[config.mk]
export PLATFORM = ihp-sg13g2
export DESIGN_NAME = sat_counter
export DESIGN_NICKNAME = d
export VERILOG_FILES = /design/src/rtl/count_checker_pkg.sv /design/src/rtl/sat_counter.sv
export SDC_FILE = /design/constraint.sdc
export NUM_CORES = 1
export LEC_CHECK = 0
export BUFFER_PORTS_ARGS = -buffer_cell sg13g2_buf_2
export CAP_MARGIN = 20
export CORE_AREA = 18 18 81 84
export DETAILED_ROUTE_END_ITERATION = 12
export DIE_AREA = 0 0 99 102
export PLACE_DENSITY = 0.33
export SYNTH_ARGS = -nofsm -noshare
export SYNTH_HDL_FRONTEND = slang
export SYNTH_SLANG_ARGS = --single-unit
[constraint.sdc]
create_clock -name clk -period 2.3 [get_ports clk]
set_input_delay 0.23 -clock clk [delete_from_list [all_inputs] [get_ports clk]]
set_output_delay 0.23 -clock clk [all_outputs]
set_load 0.01 [all_outputs]
[src/rtl/count_checker_pkg.sv]
// count_checker_pkg
//   Shared definitions for the counter-consistency monitor:
//   - state_e   : monitor FSM states (IDLE/ACQUIRE/LOCKED, encoded 00/01/10)
//   - DEF_*     : default values for the count_checker parameters
//   - RUN_W     : width of the consecutive-good-sample run counter
package count_checker_pkg;

  typedef enum logic [1:0] {
    IDLE    = 2'b00,
    ACQUIRE = 2'b01,
    LOCKED  = 2'b10
  } state_e;

  localparam int DEF_WIDTH    = 4;
  localparam int DEF_LOCK_CNT = 2;
  localparam int DEF_ERR_W    = 8;

  // The run counter only has to reach LOCK_CNT, which is at most 15.
  localparam int RUN_W = 4;

endpackage

[src/rtl/sat_counter.sv]
// sat_counter
//   W-bit saturating up-counter with synchronous clear.
//   Ports:
//     clk      : clock
//     rstn     : asynchronous active-low reset, clears the count
//     inc_i    : count one event this cycle
//     clr_i    : synchronous clear
//     count_o  : current count (registered)
//   inc_i wins over clr_i: a clear that coincides with an event leaves the
//   count at 1, so the event that happened during the clear is not lost.
module sat_counter
  import count_checker_pkg::*;
#(
  parameter int W = DEF_ERR_W
) (
  input  logic         clk,
  input  logic         rstn,
  input  logic         inc_i,
  input  logic         clr_i,
  output logic [W-1:0] count_o
);

  logic [W-1:0] count_q;
  logic [W-1:0] count_d;

  always_comb begin
    count_d = count_q;
    if (inc_i) begin
      if (clr_i) begin
        count_d = W'(1);
      end else if (count_q != '1) begin
        count_d = count_q + 1'b1;
      end
    end else if (clr_i) begin
      count_d = '0;
    end
  end

  always_ff @(posedge clk or negedge rstn) begin
    if (!rstn) begin
      count_q <= '0;
    end else begin
      count_q <= count_d;
    end
  end

  assign count_o = count_q;

endmodule

[ihp-sg13g2_excerpts/config.mk]
# From ihp-sg13g2/config.mk (excerpt)
# The design's config.mk overrides what is set with ?=.
export DONT_USE_CELLS += \
sg13g2_lgcp_1 \
sg13g2_sighold \
sg13g2_slgcp_1 \
sg13g2_dfrbp_2
export IO_PLACER_V ?= Metal2
export IO_PLACER_H ?= Metal3
export MIN_ROUTING_LAYER    ?= Metal2
export MAX_ROUTING_LAYER    ?= Metal5
[ihp-sg13g2_excerpts/tech.lef]
# From ihp-sg13g2/lef/sg13g2_tech.lef (excerpt)
LAYER Metal2
  TYPE ROUTING ;
  DIRECTION VERTICAL ;
  PITCH 0.48 ;
  WIDTH 0.20 ;
END Metal2
LAYER Metal3
  TYPE ROUTING ;
  DIRECTION HORIZONTAL ;
  PITCH 0.42 ;
  WIDTH 0.20 ;
END Metal3
LAYER Metal4
  TYPE ROUTING ;
  DIRECTION VERTICAL ;
  PITCH 0.48 ;
  WIDTH 0.20 ;
END Metal4
LAYER Metal5
  TYPE ROUTING ;
  DIRECTION HORIZONTAL ;
  PITCH 0.42 ;
  WIDTH 0.20 ;
END Metal5
# From ihp-sg13g2/lef/sg13g2_stdcell.lef (excerpt)
SITE CoreSite
  CLASS CORE ;
  SIZE 0.48 BY 3.78 ;
END CoreSite
[ihp-sg13g2_excerpts/setRC.tcl]
# From ihp-sg13g2/setRC.tcl (excerpt)
# Resistance in kohm and capacitance in pF, per um of wire. Final timing uses extracted values instead.
set_layer_rc -layer Metal2 -resistance 2.53519E-03 -capacitance 1.69121E-04
set_layer_rc -layer Metal3 -resistance 1.54329E-03 -capacitance 1.82832E-04
set_layer_rc -layer Metal4 -resistance 6.31424E-04 -capacitance 1.66454E-04
set_layer_rc -layer Metal5 -resistance 6.84051E-04 -capacitance 8.57431E-05
set_wire_rc -signal -resistance 2.07259E-03 -capacitance 1.73072E-04
set_wire_rc -clock -resistance 2.48603E-03 -capacitance 1.44812E-04
[ihp-sg13g2_excerpts/cells.lib]
/* An excerpt, not the whole library; the values are those that the flow read. It holds, for a
   selection of cell families, the type with the most instances after synthesis (run 1). It also
   covers part of the worst setup path after synthesis (run 1). Delay tables are given for some arcs
   of that path, cut to the rows and columns near its slews and loads. Where several tables fit an
   arc's edges, the slowest sets its delay; tables that set no delay on this path are left out. The
   other tables are samples, cut to their first index points. Other cells, attributes and tables are
   omitted. */
/* ihp-sg13g2/lib/sg13g2_stdcell_typ_1p20V_25C.lib */
library (sg13g2_stdcell_typ_1p20V_25C) {
  delay_model : table_lookup;
  capacitive_load_unit (1,pf);
  leakage_power_unit : "1pW";
  time_unit : "1ns";
  voltage_unit : "1V";
  nom_temperature : 25;
  nom_voltage : 1.2;
  operating_conditions (sg13g2_stdcell_typ_1p20V_25C) {
    process : 1;
    temperature : 25;
    voltage : 1.2;
  }
  lu_table_template (TIMING_DELAY_7x7ds1) {
    variable_1 : input_net_transition;
    variable_2 : total_output_net_capacitance;
  }
  power_lut_template (passive_POWER_7x1ds1) {
    variable_1 : input_transition_time;
  }
  cell (sg13g2_a21oi_1) {
    area : 9.072;
    cell_leakage_power : 114.477;
    pin (Y) {
      direction : "output";
      function : "!((A1*A2)+B1)";
      max_capacitance : 0.3;
    }
    pin (A1) {
      direction : "input";
      capacitance : 0.00301392;
    }
    pin (A2) {
      direction : "input";
      capacitance : 0.00304949;
    }
    pin (B1) {
      direction : "input";
      capacitance : 0.00287829;
    }
  }
  cell (sg13g2_and2_1) {
    area : 9.072;
    cell_leakage_power : 137.61;
    pin (X) {
      direction : "output";
      function : "(A*B)";
      max_capacitance : 0.3;
    }
    pin (A) {
      direction : "input";
      capacitance : 0.00254256;
    }
    pin (B) {
      direction : "input";
      capacitance : 0.00253612;
    }
  }
  cell (sg13g2_and4_2) {
    area : 16.3296;
    pin (X) {
      direction : "output";
      function : "(A*B*C*D)";
      max_capacitance : 0.6;
      timing () {
        related_pin : "A";
        timing_sense : positive_unate;
        timing_type : combinational;
        cell_rise (TIMING_DELAY_7x7ds1) {
          index_1 ("0.0186, 0.0966, 0.174");
          index_2 ("0.001, 0.0468");
          values ( \
            "0.14227, 0.241777", \
            "0.174226, 0.273951", \
            "0.202519, 0.303009" \
          );
        }
      }
    }
    pin (A) {
      direction : "input";
      capacitance : 0.00237367;
    }
    pin (B) {
      direction : "input";
      capacitance : 0.00249258;
    }
    pin (C) {
      direction : "input";
      capacitance : 0.00249039;
    }
    pin (D) {
      direction : "input";
      capacitance : 0.0024971;
    }
  }
  cell (sg13g2_dfrbpq_1) {
    area : 48.9888;
    cell_leakage_power : 510.516;
    pin (Q) {
      direction : "output";
      function : "IQ";
      max_capacitance : 0.3;
      timing () {
        related_pin : "CLK";
        timing_sense : non_unate;
        timing_type : rising_edge;
        cell_rise (TIMING_DELAY_7x7ds1) {
          index_1 ("0.0186, 0.0966");
          index_2 ("0.0234, 0.039");
          values ( \
            "0.221556, 0.264872", \
            "0.259702, 0.303134" \
          );
        }
      }
    }
    pin (CLK) {
      direction : "input";
      capacitance : 0.00276968;
      internal_power () {
        rise_power (passive_POWER_7x1ds1) {
          index_1 ("0.0186, 0.0966, 0.174");
          values ( \
            "0.0110468, 0.0106605, 0.0106869" \
          );
        }
      }
    }
    pin (D) {
      direction : "input";
      capacitance : 0.00141962;
    }
    pin (RESET_B) {
      direction : "input";
      capacitance : 0.00508666;
    }
    ff (IQ,IQN) {
      clear : "RESET_B'";
      clocked_on : "CLK";
      next_state : "D";
    }
  }
  cell (sg13g2_mux2_1) {
    area : 18.144;
    pin (X) {
      direction : "output";
      function : "(!S*A0)+(S*A1)";
      max_capacitance : 0.3;
      timing () {
        related_pin : "S";
        timing_sense : negative_unate;
        timing_type : combinational;
        when : "(A0 * !A1)";
        cell_fall (TIMING_DELAY_7x7ds1) {
          index_1 ("0.0186, 0.0966");
          index_2 ("0.001, 0.0234");
          values ( \
            "0.138607, 0.204684", \
            "0.171992, 0.237997" \
          );
        }
      }
    }
    pin (A0) {
      direction : "input";
      capacitance : 0.00278055;
    }
    pin (A1) {
      direction : "input";
      capacitance : 0.00288461;
    }
    pin (S) {
      direction : "input";
      capacitance : 0.00505031;
    }
  }
  cell (sg13g2_nand3_1) {
    area : 9.072;
    cell_leakage_power : 87.1848;
    pin (Y) {
      direction : "output";
      function : "!(A*B*C)";
      max_capacitance : 0.3;
    }
    pin (A) {
      direction : "input";
      capacitance : 0.00287977;
    }
    pin (B) {
      direction : "input";
      capacitance : 0.00300949;
    }
    pin (C) {
      direction : "input";
      capacitance : 0.00297917;
    }
  }
  cell (sg13g2_nor2b_2) {
    area : 12.7008;
    pin (Y) {
      direction : "output";
      function : "!(A+!B_N)";
      max_capacitance : 0.6;
      timing () {
        related_pin : "B_N";
        timing_sense : positive_unate;
        timing_type : combinational;
        cell_rise (TIMING_DELAY_7x7ds1) {
          index_1 ("0.0186, 0.0966, 0.174");
          index_2 ("0.001, 0.0468");
          values ( \
            "0.0785573, 0.213982", \
            "0.116584, 0.252127", \
            "0.14183, 0.278166" \
          );
        }
      }
    }
    pin (A) {
      direction : "input";
      capacitance : 0.00567165;
    }
    pin (B_N) {
      direction : "input";
      capacitance : 0.00268047;
    }
  }
  cell (sg13g2_nor3_1) {
    area : 9.072;
    cell_leakage_power : 95.0841;
    pin (Y) {
      direction : "output";
      function : "!(A+B+C)";
      max_capacitance : 0.3;
    }
    pin (A) {
      direction : "input";
      capacitance : 0.00301098;
    }
    pin (B) {
      direction : "input";
      capacitance : 0.00302226;
    }
    pin (C) {
      direction : "input";
      capacitance : 0.00289876;
    }
  }
}
Yosys cells after proc, flatten, opt, wreduce, memory -nomap -nowiden
Cells that the tools add are included.
{"block": "totals", "in_bits": 4, "wordCells": 10, "out_inout_bits": 8, "reg_bits": 8}
{"block": "op_classes", "n_reduce_logical": 3, "eq_ne": 1, "n_mux": 4, "addsub": 1}
{"op": "8-bit two-way mux", "n": 4}
{"op": "8-bit by 1-bit adder with 8-bit output, second input constant", "n": 1}
{"op": "8-bit != test, second input constant", "n": 1}
{"op": "2-bit nonzero test", "n": 2}
{"op": "2-bit AND reduction", "n": 1}

Longest topological paths before layout
Gate-level depths: netlist (run 1).
{"block": "depth", "depth_word": 4, "mapped_depth": 4, "depth_no_buf": 3}

Least setup slack after synthesis (run 1)
OpenSTA, ideal clock, no wires.
{"block": "synth_path", "path_kind": "reg2reg", "start": "register count_q[3], in the netlist count_o[3]", "end": "register count_q[6], in the netlist count_o[6]", "n_path_buf": 0, "t_required_ps": 2178, "setup_time_ps": 122, "path_stages_with_launch": 4, "path_slack_ps": 1471, "period_less_slack_ps": 829, "arrival_time_ps": 707, "cell_sequence": "dfrbpq_1 > and4_2 > nor2b_2 > mux2_1"}
{"block": "synth_between", "elab_chain_len": 4, "elab_cells_between_ends": 7, "cone_classes": "add/sub: 1; eq/ne: 1; mux: 3; reduce/logical: 2"}
{"item": "from (decl)", "line": "sat_counter.sv:23", "source": "logic [W-1:0] count_q;"}
{"item": "from (signal assigned)", "line": "sat_counter.sv:43", "source": "count_q <= count_d;"}
{"item": "8-bit by 1-bit adder with 8-bit output", "line": "sat_counter.sv:32", "source": "count_d = count_q + 1'b1;"}
{"item": "8-bit two-way mux", "line": "sat_counter.sv:31", "source": "end else if (count_q != '1) begin"}
{"item": "8-bit two-way mux", "line": "sat_counter.sv:29", "source": "if (clr_i) begin"}
{"item": "8-bit two-way mux", "line": "sat_counter.sv:28", "source": "if (inc_i) begin"}
Several ways; a longest one is shown, not always the timed one. The select of a mux whose other input is x is not followed.
A chain may end at the register's enable or synchronous reset.

Final worst setup path (run 1)
Ends and elaborated chain as after synthesis.

Cells and area after synthesis (run 1), for the excerpt's cell types
{"lib_cell": "dfrbpq_1", "n": 8, "total_area_um2": 391.9}
{"lib_cell": "a21oi_1", "n": 7, "total_area_um2": 63.5}
{"lib_cell": "and2_1", "n": 4, "total_area_um2": 36.3}
{"lib_cell": "nand3_1", "n": 3, "total_area_um2": 27.2}
{"lib_cell": "nor3_1", "n": 3, "total_area_um2": 27.2}
{"lib_cell": "mux2_1", "n": 1, "total_area_um2": 18.1}
{"lib_cell": "and4_2", "n": 1, "total_area_um2": 16.3}
{"lib_cell": "nor2b_2", "n": 1, "total_area_um2": 12.7}
{"lib_cell": "other types (10)", "n": 17, "total_area_um2": 177.8}
{"lib_cell": "total", "n": 45, "total_area_um2": 771.1}

Slew, load and delay along the worst setup path after synthesis (run 1)
OpenSTA, ideal clock, no wires.
{"block": "synth_launch", "path_kind": "reg2reg", "launch_clock_arrival_ns": 0.0000}
{"lib_cell": "dfrbpq_1", "arc": "CLK->Q", "edge_in_out": "rise->rise", "in_slew_ns": 0.0000, "fanout": 8, "output_load_pF": 0.0296, "arc_delay_ns": 0.2295, "t_out_ns": 0.2295}
{"lib_cell": "and4_2", "arc": "A->X", "edge_in_out": "rise->rise", "in_slew_ns": 0.1278, "fanout": 4, "output_load_pF": 0.0120, "arc_delay_ns": 0.2095, "t_out_ns": 0.4390}
{"lib_cell": "nor2b_2", "arc": "B_N->Y", "edge_in_out": "rise->rise", "in_slew_ns": 0.0608, "fanout": 1, "output_load_pF": 0.0051, "arc_delay_ns": 0.1112, "t_out_ns": 0.5503}
{"lib_cell": "mux2_1", "arc": "S->X", "edge_in_out": "rise->fall", "in_slew_ns": 0.0578, "fanout": 1, "output_load_pF": 0.0014, "arc_delay_ns": 0.1567, "t_out_ns": 0.7070}
{"block": "synth_capture", "arrival_time_ns": 0.7070, "t_required_ns": 2.1781, "path_slack_ns": 1.4711}

==> summary.txt, run 1 <==
Global route
  – Global-route wire length before repair: between 2000 and 3000 um
  – GRT Metal3 Usage: 4.05%
  – Initial antenna violation count: 0
  – Vias in the first global route: 379
  – Pin count of the biggest net entering global routing: 9
  – GRT Metal4 Usage: 0%
  – Overall Global Routing Usage: under 10%
  – GRT Max-Usage Layer: Metal2
  – GRT overflow: 0
  – Metal2 Usage GRT: 5.97%

Critical path
  – R2R depth: 3
  – Crit Path Class: register to register
  – Worst reg2reg setup slack: 1.42 ns
  – Worst path cell trace: and4_2 -> nor2b_2 -> mux2_1
  – Highest-delay cell along the critical path: dfrbpq_1
  – FF-to-FF End: count_o[6]$_DFFE_PN0P_
  – CP max stage delay: approximately 0.26 ns
  – Top delay family on crit path: simple AND/OR/NAND/NOR gates
  – Crit path capture type: register
  – Worst r2r src: count_o[3]$_DFFE_PN0P_
  – Bufs and invs on worst path: 0
  – Required @ worst endpoint: around 2.4 ns
  – Crit Path Max Fanout: 8
  – Setup crit start kind: register
  – Critical path arrival: approximately 0.93 ns

Pwr
  – Static Leakage: 196 nW
  – Pwr dens: just over 300 mW/mm2
  – Pwr Total: between 0.0002 and 0.0003 W
  – Maximum vdd drop: ~1.6 mV

Logic synthesis
  – Mapped Nets: 49
  – Mean area per synthesized cell: between 15 and 20 um2
  – Distinct cells, synth: 18
  – Yosys reg bits: 8
  – Sequential area share after synthesis: approximately half
  – Ys Warns: 1
  – Post-Syn Area: approximately 770 um2
  – Post-Synthesis Cells: 45

Place
  – GP Congestion: 0.454
  – Placed Cells: between 50 and 60
  – Detailed placement HPWL: between 1000 and 1500 um
  – Number of port buffers: 11
  – Post-Place Worst Slack: ~1.4 ns

Clocking
  – Resize count post-CTS: 0
  – Clk buf depth: 2
  – Clock-pin slew on the worst setup and hold paths: ~0.06 ns
  – Post-CTS setup buffers: 0
  – CTS Buf Count: 3
  – CTS tree: built
  – Hold Buf Count CTS: 0
  – Worst-Skew Late Latency: 0.16 ns
  – CTS Sinks: 8
  – Clock root buffer: buf_2
  – H-tree Lvls: 1

Layout
  – Fillers: between 200 and 300
  – Share of post-route cells with drive strength above 1: roughly 28%
  – Max reg flops: 8
  – # nets final: 64
  – Cell Count, Final, Fillers Out: slightly below 60
  – Area growth syn-to-layout: 13.4%
  – Ant diodes: 0

Drt
  – Vias/cell: roughly 6
  – Wirelength per Cell: 27.1 um
  – Detailed Routing Iterations Pass 1: 4
  – Antenna-violating nets left: 0
  – Via count: 353
  – DR iter-0 viols: 11
  – Routed WL: 1570 um
  – DR DRC count: 0

STA
  – Final setup vio count: 0
  – Setup ws final: roughly 1.4 ns
  – Final period util: 38.2%
  – Slew margin rel.: a little over 90%
  – Max-fanout violation count: 0
  – Tightest Pin Transition: approximately 0.18 ns
  – Final Hold Slack: ~0.25 ns
  – Clk_skew: between 0.004 and 0.005 ns
  – RSZ-0062 raised after global routing: no
  – Pins Over Slew Limit: 0
  – Fin crit period: roughly 0.9 ns
  – Final Hold Vio Count: 0
  – Peak Freq: approximately 1.1 GHz
  – Final TNS setup: 0 ns

Outcome
  – Outcome: finished clean

Floorplanning
  – Initial core utilization: between 15 and 20%
  – Die height: roughly 100 um
  – Core area: roughly 0.004 mm2
  – N_taps: 0
  – Row count: 17
  – I/O pin total: 12
  – Full die area: 0.0101 mm2
  – DIE WIDTH: between 90 and 100 um

Hold path
  – Worst min-delay path endpoint: count_o[7]$_DFFE_PN0P_
  – Hold-critical path depth: 2
  – Hold Path Origin: clr_i
  – Worst min path class: input pin to register

Job
  – Max_cap viols: 0
worst max path at each step:
stage / start / end / slack, ns / cells after the start
global placement: inc_i / count_o[5]$_DFFE_PN0P_ / 1.39 / 4
detailed placement: inc_i / count_o[5]$_DFFE_PN0P_ / 1.40 / 4
finish: count_o[3]$_DFFE_PN0P_ / count_o[6]$_DFFE_PN0P_ / 1.42 / 3
global route: count_o[3]$_DFFE_PN0P_ / count_o[6]$_DFFE_PN0P_ / 1.35 / 3
CTS: count_o[3]$_DFFE_PN0P_ / count_o[6]$_DFFE_PN0P_ / 1.40 / 3
floorplan: count_o[3]$_DFFE_PN0P_ / count_o[6]$_DFFE_PN0P_ / 1.47 / 3
report_power, final:
| group | switching [W] | internal (W) | total (W) |
|---|---|---|---|
| Sequential | 0.00000310 | 0.000191 | 0.000194 |
| Combinational | 0.00000801 | 0.00000590 | 0.0000139 |
| Clock | 0.0000330 | 0.0000259 | 0.0000591 |
placed cells by master, fill, tap and decap left out:
master and instances:
a21oi_1 7, mux2_1 1, buf_2 14, nand2_1 1, nor3_1 3, nand4_1 2
nor2_1 1, nand3_1 3, and4_2 1, dfrbpq_1 8, nand2b_1 1, o21ai_1 2
and4_1 3, and2_1 4, nor2b_1 2, and3_1 1, inv_1 3, nor2b_2 1
synth_stat cells:
library cell | number | area share [%]
a21oi_1 | 7 | 8.2
and3_1 | 1 | 1.6
nor2b_1 | 2 | 2.4
dfrbpq_1 | 8 | 51
inv_1 | 3 | 2.1
and4_1 | 3 | 5.6
nor2_1 | 1 | 0.94
and2_1 | 4 | 4.7
mux2_1 | 1 | 2.4
nand4_1 | 2 | 2.8
buf_8 | 1 | 3.1
nand2b_1 | 1 | 1.2
nand3_1 | 3 | 3.5
nor2b_2 | 1 | 1.6
and4_2 | 1 | 2.1
o21ai_1 | 2 | 2.4
nand2_1 | 1 | 0.94
nor3_1 | 3 | 3.5
area by class of cell:
cell class / count / area (um2) / share of cell area, %
Timing Repair Buffer: 11 / 99.8 / 11.4
Inverter: 3 / 16.3 / 1.87
Multi-Input combinational cell: 33 / 339 / 38.8
Sequential cell: 8 / 392 / 44.8
Clock buffer: 3 / 27.2 / 3.11
metal layers:
| layer | up-vias | wire length [um] |
|---|---|---|
| Metal5 | - | 0 |
| Metal1 | 194 | - |
| Metal2 | 155 | 817 |
| Metal4 | 0 | 16 |
| Metal3 | 4 | 737 |
logic make-up after synthesis:
logic type | count (synthesis) | share of synthesized area (%)
simple gates | 23 | 31.1
buf+inv | 4 | 5.18
mux | 1 | 2.35
flops | 8 | 50.8
compound gates | 9 | 10.6
through the flow:
| step | util, % | area (um2) |
|---|---|---|
| 6_report | 21.8 | 875 |
| 5_1_grt | 21.8 | 875 |
| 4_1_cts | 21.8 | 875 |
| 3_5_place_dp | 21.1 | 847 |
| 3_3_place_gp | 21.1 | 847 |
| 2_1_floorplan | - | 771 |
Note: power is estimated with default switching activity, not from simulation.
==> run 2: changes to the inputs <==
--- a/config.mk
+++ b/config.mk
@@ -10,7 +10,7 @@
 export CORE_AREA = 18 18 81 84
 export DETAILED_ROUTE_END_ITERATION = 12
 export DIE_AREA = 0 0 99 102
-export PLACE_DENSITY = 0.33
+export PLACE_DENSITY = 0.35
 export SYNTH_ARGS = -nofsm -noshare
 export SYNTH_HDL_FRONTEND = slang
 export SYNTH_SLANG_ARGS = --single-unit
==> constraint.sdc (replaced) <==
create_clock -name clk -period 0.8 [get_ports clk]
set_input_delay 0.08 -clock clk [delete_from_list [all_inputs] [get_ports clk]]
set_output_delay 0.08 -clock clk [all_outputs]
set_load 0.01 [all_outputs]
==> run 2 against run 1 <==
Clock skew is essentially flat. Worst hold slack worse by 0.16 ns. Fmax up 12%. Critical path depth unchanged. Clock-buffer cell count rose by 1. Critical path type unchanged. Largest cell class unchanged.
==> summary.txt, run 2 (synthesized netlist as in run 1, its figures left out) <==
Critical path
  – CP max stage delay: approximately 0.20 ns
  – Critical path arrival: between 0.8 and 0.9 ns
  – Setup crit start kind: register
  – Worst path cell trace: and4_2 -> nor2b_2 -> mux2_1
  – Crit path capture type: register
  – Crit Path Class: register to register
  – Crit Path Max Fanout: 3
  – Top delay family on crit path: simple AND/OR/NAND/NOR gates
  – Bufs and invs on worst path: 0
  – Highest-delay cell along the critical path: dfrbpq_2
  – Required @ worst endpoint: roughly 0.85 ns

Layout
  – Share of post-route cells with drive strength above 1: 37.1%
  – # nets final: between 70 and 80
  – Max reg flops: 8
  – Most common cell after layout, fill and taps aside: buf_2
  – Ant diodes: 0
  – Most frequent cells in the layout: buf_2 (16), buf_1 (10), a21oi_1 (7), dfrbpq_2 (7), and2_1 (4)
  – Area growth syn-to-layout: 27.1%

Floorplanning
  – Full die area: 0.0101 mm2
  – DIE WIDTH: about 99 um
  – Row count: 17
  – Die height: slightly above 100 um
  – Core area: ~0.004 mm2
  – N_taps: 0
  – Initial core utilization: between 10% and 20%
  – I/O pin total: 12

Global route
  – Initial antenna violation count: 0
  – Pin count of the biggest net entering global routing: 9
  – Global-route wire length before repair: 2650 um
  – Overall Global Routing Usage: roughly 2.6%
  – Vias in the first global route: between 400 and 500
  – GRT overflow: 0

Hold path
  – Worst min path class: input pin to register

Clocking
  – Clock-pin slew on the worst setup and hold paths: 0.06 ns
  – H-tree Lvls: 1
  – Clock root buffer: buf_2
  – CTS Sinks: 8
  – Worst-Skew Late Latency: between 0.15 and 0.2 ns
  – Hold Buf Count CTS: 0
  – CTS Buf Count: 3
  – CTS tree: built
  – Clk buf depth: 2

Place
  – Detailed placement HPWL: between 1000 and 1500 um
  – Number of port buffers: 11
  – GP Congestion: between 0.4 and 0.5
  – Post-Place Worst Slack: -0.0110 ns

Drt
  – Vias/cell: around 5.7
  – Via count: 399
  – DR DRC count: 0
  – Routed WL: 1600 um
  – Detailed Routing Iterations Pass 1: 2
  – Wirelength per Cell: ~23 um
  – Antenna-violating nets left: 0
  – DR iter-0 viols: 27

STA
  – Slew margin rel.: 92.4%
  – Max-fanout violation count: 0
  – RSZ-0062 raised after global routing: yes
  – Setup ws final: between 0.015 and 0.02 ns
  – Tightest Pin Transition: about 0.19 ns
  – Clk_skew: 0.00454 ns
  – Final TNS setup: 0 ns
  – Final period util: roughly 100%
  – Pins Over Slew Limit: 0
  – Fin crit period: about 0.78 ns
  – Final setup vio count: 0
  – Peak Freq: roughly 1.3 GHz
  – Final Hold Vio Count: 0

Pwr
  – Maximum vdd drop: 7.61 mV
  – Static Leakage: approximately 190 nW
  – Pwr dens: about 810 mW/mm2

Outcome
  – Outcome: finished clean

Job
  – Max_cap viols: 0
[run 2: final cells by class]
cell class                 instances  area [um2]
fill                             286        3030
sequential                         8         405
multi-input combinational         33         341
timing repair buffer              22         183
clock buffer                       4        34.5
inverter                           3        16.3
[run 2: timing repair]
item | CTS | global route
hold endpoints to repair | 0 | 0
setup endpoints to repair | 3 | 7
pin swaps | 1 | 4
cloned | 0 | 0
resized for setup | 2 | 4
setup buffers | 0 | 2
[run 2: where the power goes]
group	switching, W	internal [W]
registers	0.00000469	0.000554
logic	0.0000284	0.0000206
clock network	0.0000972	0.0000883
[run 2: through the flow]
| stage | total power (W) | instances | hold WS (ns) | instance area, um2 | utilization [%] |
|---|---|---|---|---|---|
| floorplan | 0.000582 | 45 | 0.133 | 777 | - |
| global placement | 0.000615 | 64 | 0.259 | 920 | 22.9 |
| detailed placement | 0.000614 | 64 | 0.259 | 920 | 22.9 |
| CTS | 0.000799 | 68 | 0.0820 | 958 | 23.9 |
| global route | 0.000832 | 70 | 0.0824 | 980 | 24.4 |
| finish | 0.000793 | 70 | 0.0820 | 980 | 24.4 |
[run 2: worst register-to-register path, delay by kind of cell, from the launching register on]
family | cells | stage delay [ns]
and+or+nand+nor | 2 | 0.32
muxes | 1 | 0.16
DFF | 1 | 0.20
[run 2: metal layers]
metal   global-route usage (%)  routed length, um
Metal2                    5.74                782
Metal3                    4.68                807
Metal4                       0                 12
Metal5                       0                  0
[run 2: path summary, 6_finish.rpt]
kind                                        startpoint                      to  slack [ns]  cells after the start
worst max-delay path            count_o[3]$_DFFE_PN0P_  count_o[6]$_DFFE_PN0P_        0.02                      3
worst max register to register  count_o[3]$_DFFE_PN0P_  count_o[6]$_DFFE_PN0P_        0.02                      3
min in group asynchronous                         rstn  count_o[6]$_DFFE_PN0P_        0.18                      1
max in group asynchronous                         rstn  count_o[3]$_DFFE_PN0P_        0.59                      1
worst min-delay path                             clr_i  count_o[7]$_DFFE_PN0P_        0.08                      2
worst min register to register  count_o[5]$_DFFE_PN0P_  count_o[5]$_DFFE_PN0P_        0.38                      3
==> run 3: changes to the inputs <==
--- a/config.mk
+++ b/config.mk
@@ -5,12 +5,13 @@
 export SDC_FILE = /design/constraint.sdc
 export NUM_CORES = 1
 export LEC_CHECK = 0
-export BUFFER_PORTS_ARGS = -buffer_cell sg13g2_buf_2
 export CAP_MARGIN = 20
 export CORE_AREA = 18 18 81 84
 export DETAILED_ROUTE_END_ITERATION = 12
 export DIE_AREA = 0 0 99 102
-export PLACE_DENSITY = 0.35
+export DONT_BUFFER_PORTS = 1
+export PLACE_DENSITY = 0.31
+export SKIP_LAST_GASP = 1
 export SYNTH_ARGS = -nofsm -noshare
 export SYNTH_HDL_FRONTEND = slang
 export SYNTH_SLANG_ARGS = --single-unit
==> run 3 against run 2 <==
The run now ends with negative setup slack unresolved. Combinational power shrank 20%. Fmax fell by 3.5%. Clock-buffer cell count unchanged. Worst setup slack worse by 0.028 ns. Register-to-register slack worse by 0.03 ns. Sequential share of layout area rose by 1.3 points. Non-clock buffer count is 6 lower. Cell count decreased by 8.6%. Worst hold slack got worse by 0.064 ns. Clock power shrank 4%. Power fell by 2.1%.
==> summary.txt, run 3 (synthesized netlist as in run 1, its figures left out) <==
STA
  – Slew margin rel.: 93.5%
  – Peak Freq: about 1.2 GHz
  – Pins Over Slew Limit: 0
  – Clk_skew: around 0.0015 ns
  – Fin crit period: a little over 0.8 ns
  – RSZ-0062 raised after global routing: yes
  – Setup ws final: -0.00849 ns
  – Final Hold Vio Count: 0
  – Tightest Pin Transition: ~0.16 ns
  – Final setup vio count: 1
  – Final period util: 101%
  – Final Hold Slack: 0.0182 ns
  – Final TNS setup: -0.00849 ns
  – Max-fanout violation count: 0

Clocking
  – Clock-pin slew on the worst setup and hold paths: 0.05 ns
  – H-tree Lvls: 1
  – Clk buf depth: 2
  – CTS Sinks: 8
  – CTS Buf Count: 3
  – Clock root buffer: buf_2
  – Worst-Skew Late Latency: 0.15 ns
  – CTS tree: built

Drt
  – Antenna-violating nets left: 0
  – Detailed Routing Iterations Pass 1: 2
  – DRT Metal2 WL: about 910 um
  – Routed wl Metal4: ~3 um
  – Wirelength per Cell: about 29 um
  – Routed WL: 1830 um
  – DR iter-0 viols: 28
  – Vias/cell: between 5 and 6
  – Via count: roughly 380
  – Metal3 wire len: ~910 um
  – DR DRC count: 0

Floorplanning
  – DIE WIDTH: approximately 99 um
  – Initial core utilization: between 10% and 20%
  – I/O pin total: 12
  – Die height: 102 um
  – Core area: 0.00401 mm2
  – Full die area: roughly 0.01 mm2
  – Row count: 17
  – N_taps: 0

Global route
  – GRT overflow: 0
  – Pin count of the biggest net entering global routing: 9
  – Vias in the first global route: roughly 400
  – Initial antenna violation count: 0
  – Overall Global Routing Usage: 2.80%
  – Global-route wire length before repair: between 2000 and 3000 um

Critical path
  – Setup crit start kind: register
  – Critical path arrival: between 0.8 and 0.9 ns
  – Required @ worst endpoint: between 0.8 and 0.9 ns
  – CP max stage delay: between 0.2 and 0.25 ns
  – Worst path cell trace: and4_2 -> buf_2 -> nand3_1 -> a21oi_1
  – Crit Path Class: register to register
  – Crit path capture type: register
  – Crit Path Max Fanout: 4
  – Highest-delay cell along the critical path: and4_2

Place
  – Placed Cells: 56
  – Post-Place Worst Slack: -0.0132 ns
  – Detailed placement HPWL: between 1000 and 1500 um
  – GP Congestion: 0.461
  – Number of port buffers: 0

Pwr
  – Pwr dens: 825 mW/mm2
  – Internal power component: approximately 0.00066 W
  – Clock power share: 23.1%
  – Sequential group share of total power: about 72%
  – Maximum vdd drop: 2.14 mV
  – P_sw: roughly 0.00012 W
  – Gate power share: under 10%
  – Sw frac: ~15%
  – Static Leakage: 194 nW

Outcome
  – Outcome: finished with violations
  – Failing checks: negative setup slack

Layout
  – Cell Count, Final, Fillers Out: 64
  – Ant diodes: 0
  – # nets final: 69
  – Area growth syn-to-layout: 22.1%
  – Max reg flops: 8
  – Share of post-route cells with drive strength above 1: between 20% and 30%
  – Fillers: about 290
  – Most common cell after layout, fill and taps aside: buf_1
  – Most frequent cells in the layout: buf_1 (11), a21oi_1 (7), buf_2 (7)

Job
  – Max_cap viols: 0

Hold path
  – Worst min path class: input pin to async pin
## run 3: cell count changes in the layout (fill, tap and decap cells not counted)
cell,change
dlygate4sd3_1,+1
dfrbpq_1,+2
buf_1,+1
buf_8,+1
buf_2,-9
dfrbpq_2,-2
## run 3: cell type report
| type | count | area, um2 | share of cell area, % |
|---|---|---|---|
| clock buffers | 4 | 34.5 | 3.66 |
| inverters | 3 | 16.3 | 1.73 |
| multi-input cells | 33 | 341 | 36.2 |
| flip-flops and latches | 8 | 401 | 42.6 |
| repair buffers | 16 | 149 | 15.8 |
## run 3: final timing paths
check                                       start                      to  slack [ns]  depth (start not counted)
min                                          rstn  count_o[0]$_DFFE_PN0P_        0.02                          0
max reg2reg                count_o[2]$_DFFE_PN0P_  count_o[0]$_DFFE_PN0P_      -0.008                          4
min in group clk                            inc_i  count_o[0]$_DFFE_PN0P_        0.02                          2
max                        count_o[2]$_DFFE_PN0P_  count_o[0]$_DFFE_PN0P_      -0.008                          4
min reg2reg                count_o[5]$_DFFE_PN0P_  count_o[5]$_DFFE_PN0P_        0.39                          3
max in group asynchronous                    rstn  count_o[3]$_DFFE_PN0P_        0.76                          0
## run 3: routing by layer
metal | track usage [%] | part of all wire (%) | up-vias
Metal5 | 0 | 0 | -
Metal3 | 5.24 | 50 | 2
Metal4 | 0 | 0.16 | 0
Metal1 | - | - | 208
Metal2 | 5.97 | 50 | 165
## run 3: timing repair
item	CTS	global route
setup buffers	2	1
hold buffers	1	0
pin swaps	0	5
cloned	0	0
endpoints found under the hold margin	4	0
endpoints found under the setup margin	4	7
resized for setup	1	4
## run 3: per-stage QoR
| stage | utilization, % | cell area [um2] | total power, W |
|---|---|---|---|
| floorplan | - | 777 | 0.000582 |
| global placement | 21.2 | 851 | 0.000599 |
| detailed placement | 21.2 | 851 | 0.000598 |
| CTS | 22.9 | 918 | 0.000784 |
| global route | 23.5 | 942 | 0.000806 |
| finish | 23.5 | 942 | 0.000777 |
## run 3: worst max-delay path: cells and delay by family, from the launching register on
family | cells | cell delay, ns
AOI/OAI and AO/OA | 1 | 0.09
buffers and inverters | 1 | 0.09
DFF | 1 | 0.20
and+or+nand+nor | 2 | 0.31
## run 3: power groups by stage
| stage | combinational (W) | clock [W] | sequential [W] |
|---|---|---|---|
| final | 0.0000393 | 0.000179 | 0.000558 |
| after global routing | 0.0000440 | 0.000204 | 0.000558 |
| after CTS | 0.0000397 | 0.000189 | 0.000556 |
| after detailed placement | 0.0000338 | 0 | 0.000565 |
| after global placement | 0.0000347 | 0 | 0.000564 |
| after floorplan | 0.0000141 | 0 | 0.000568 |
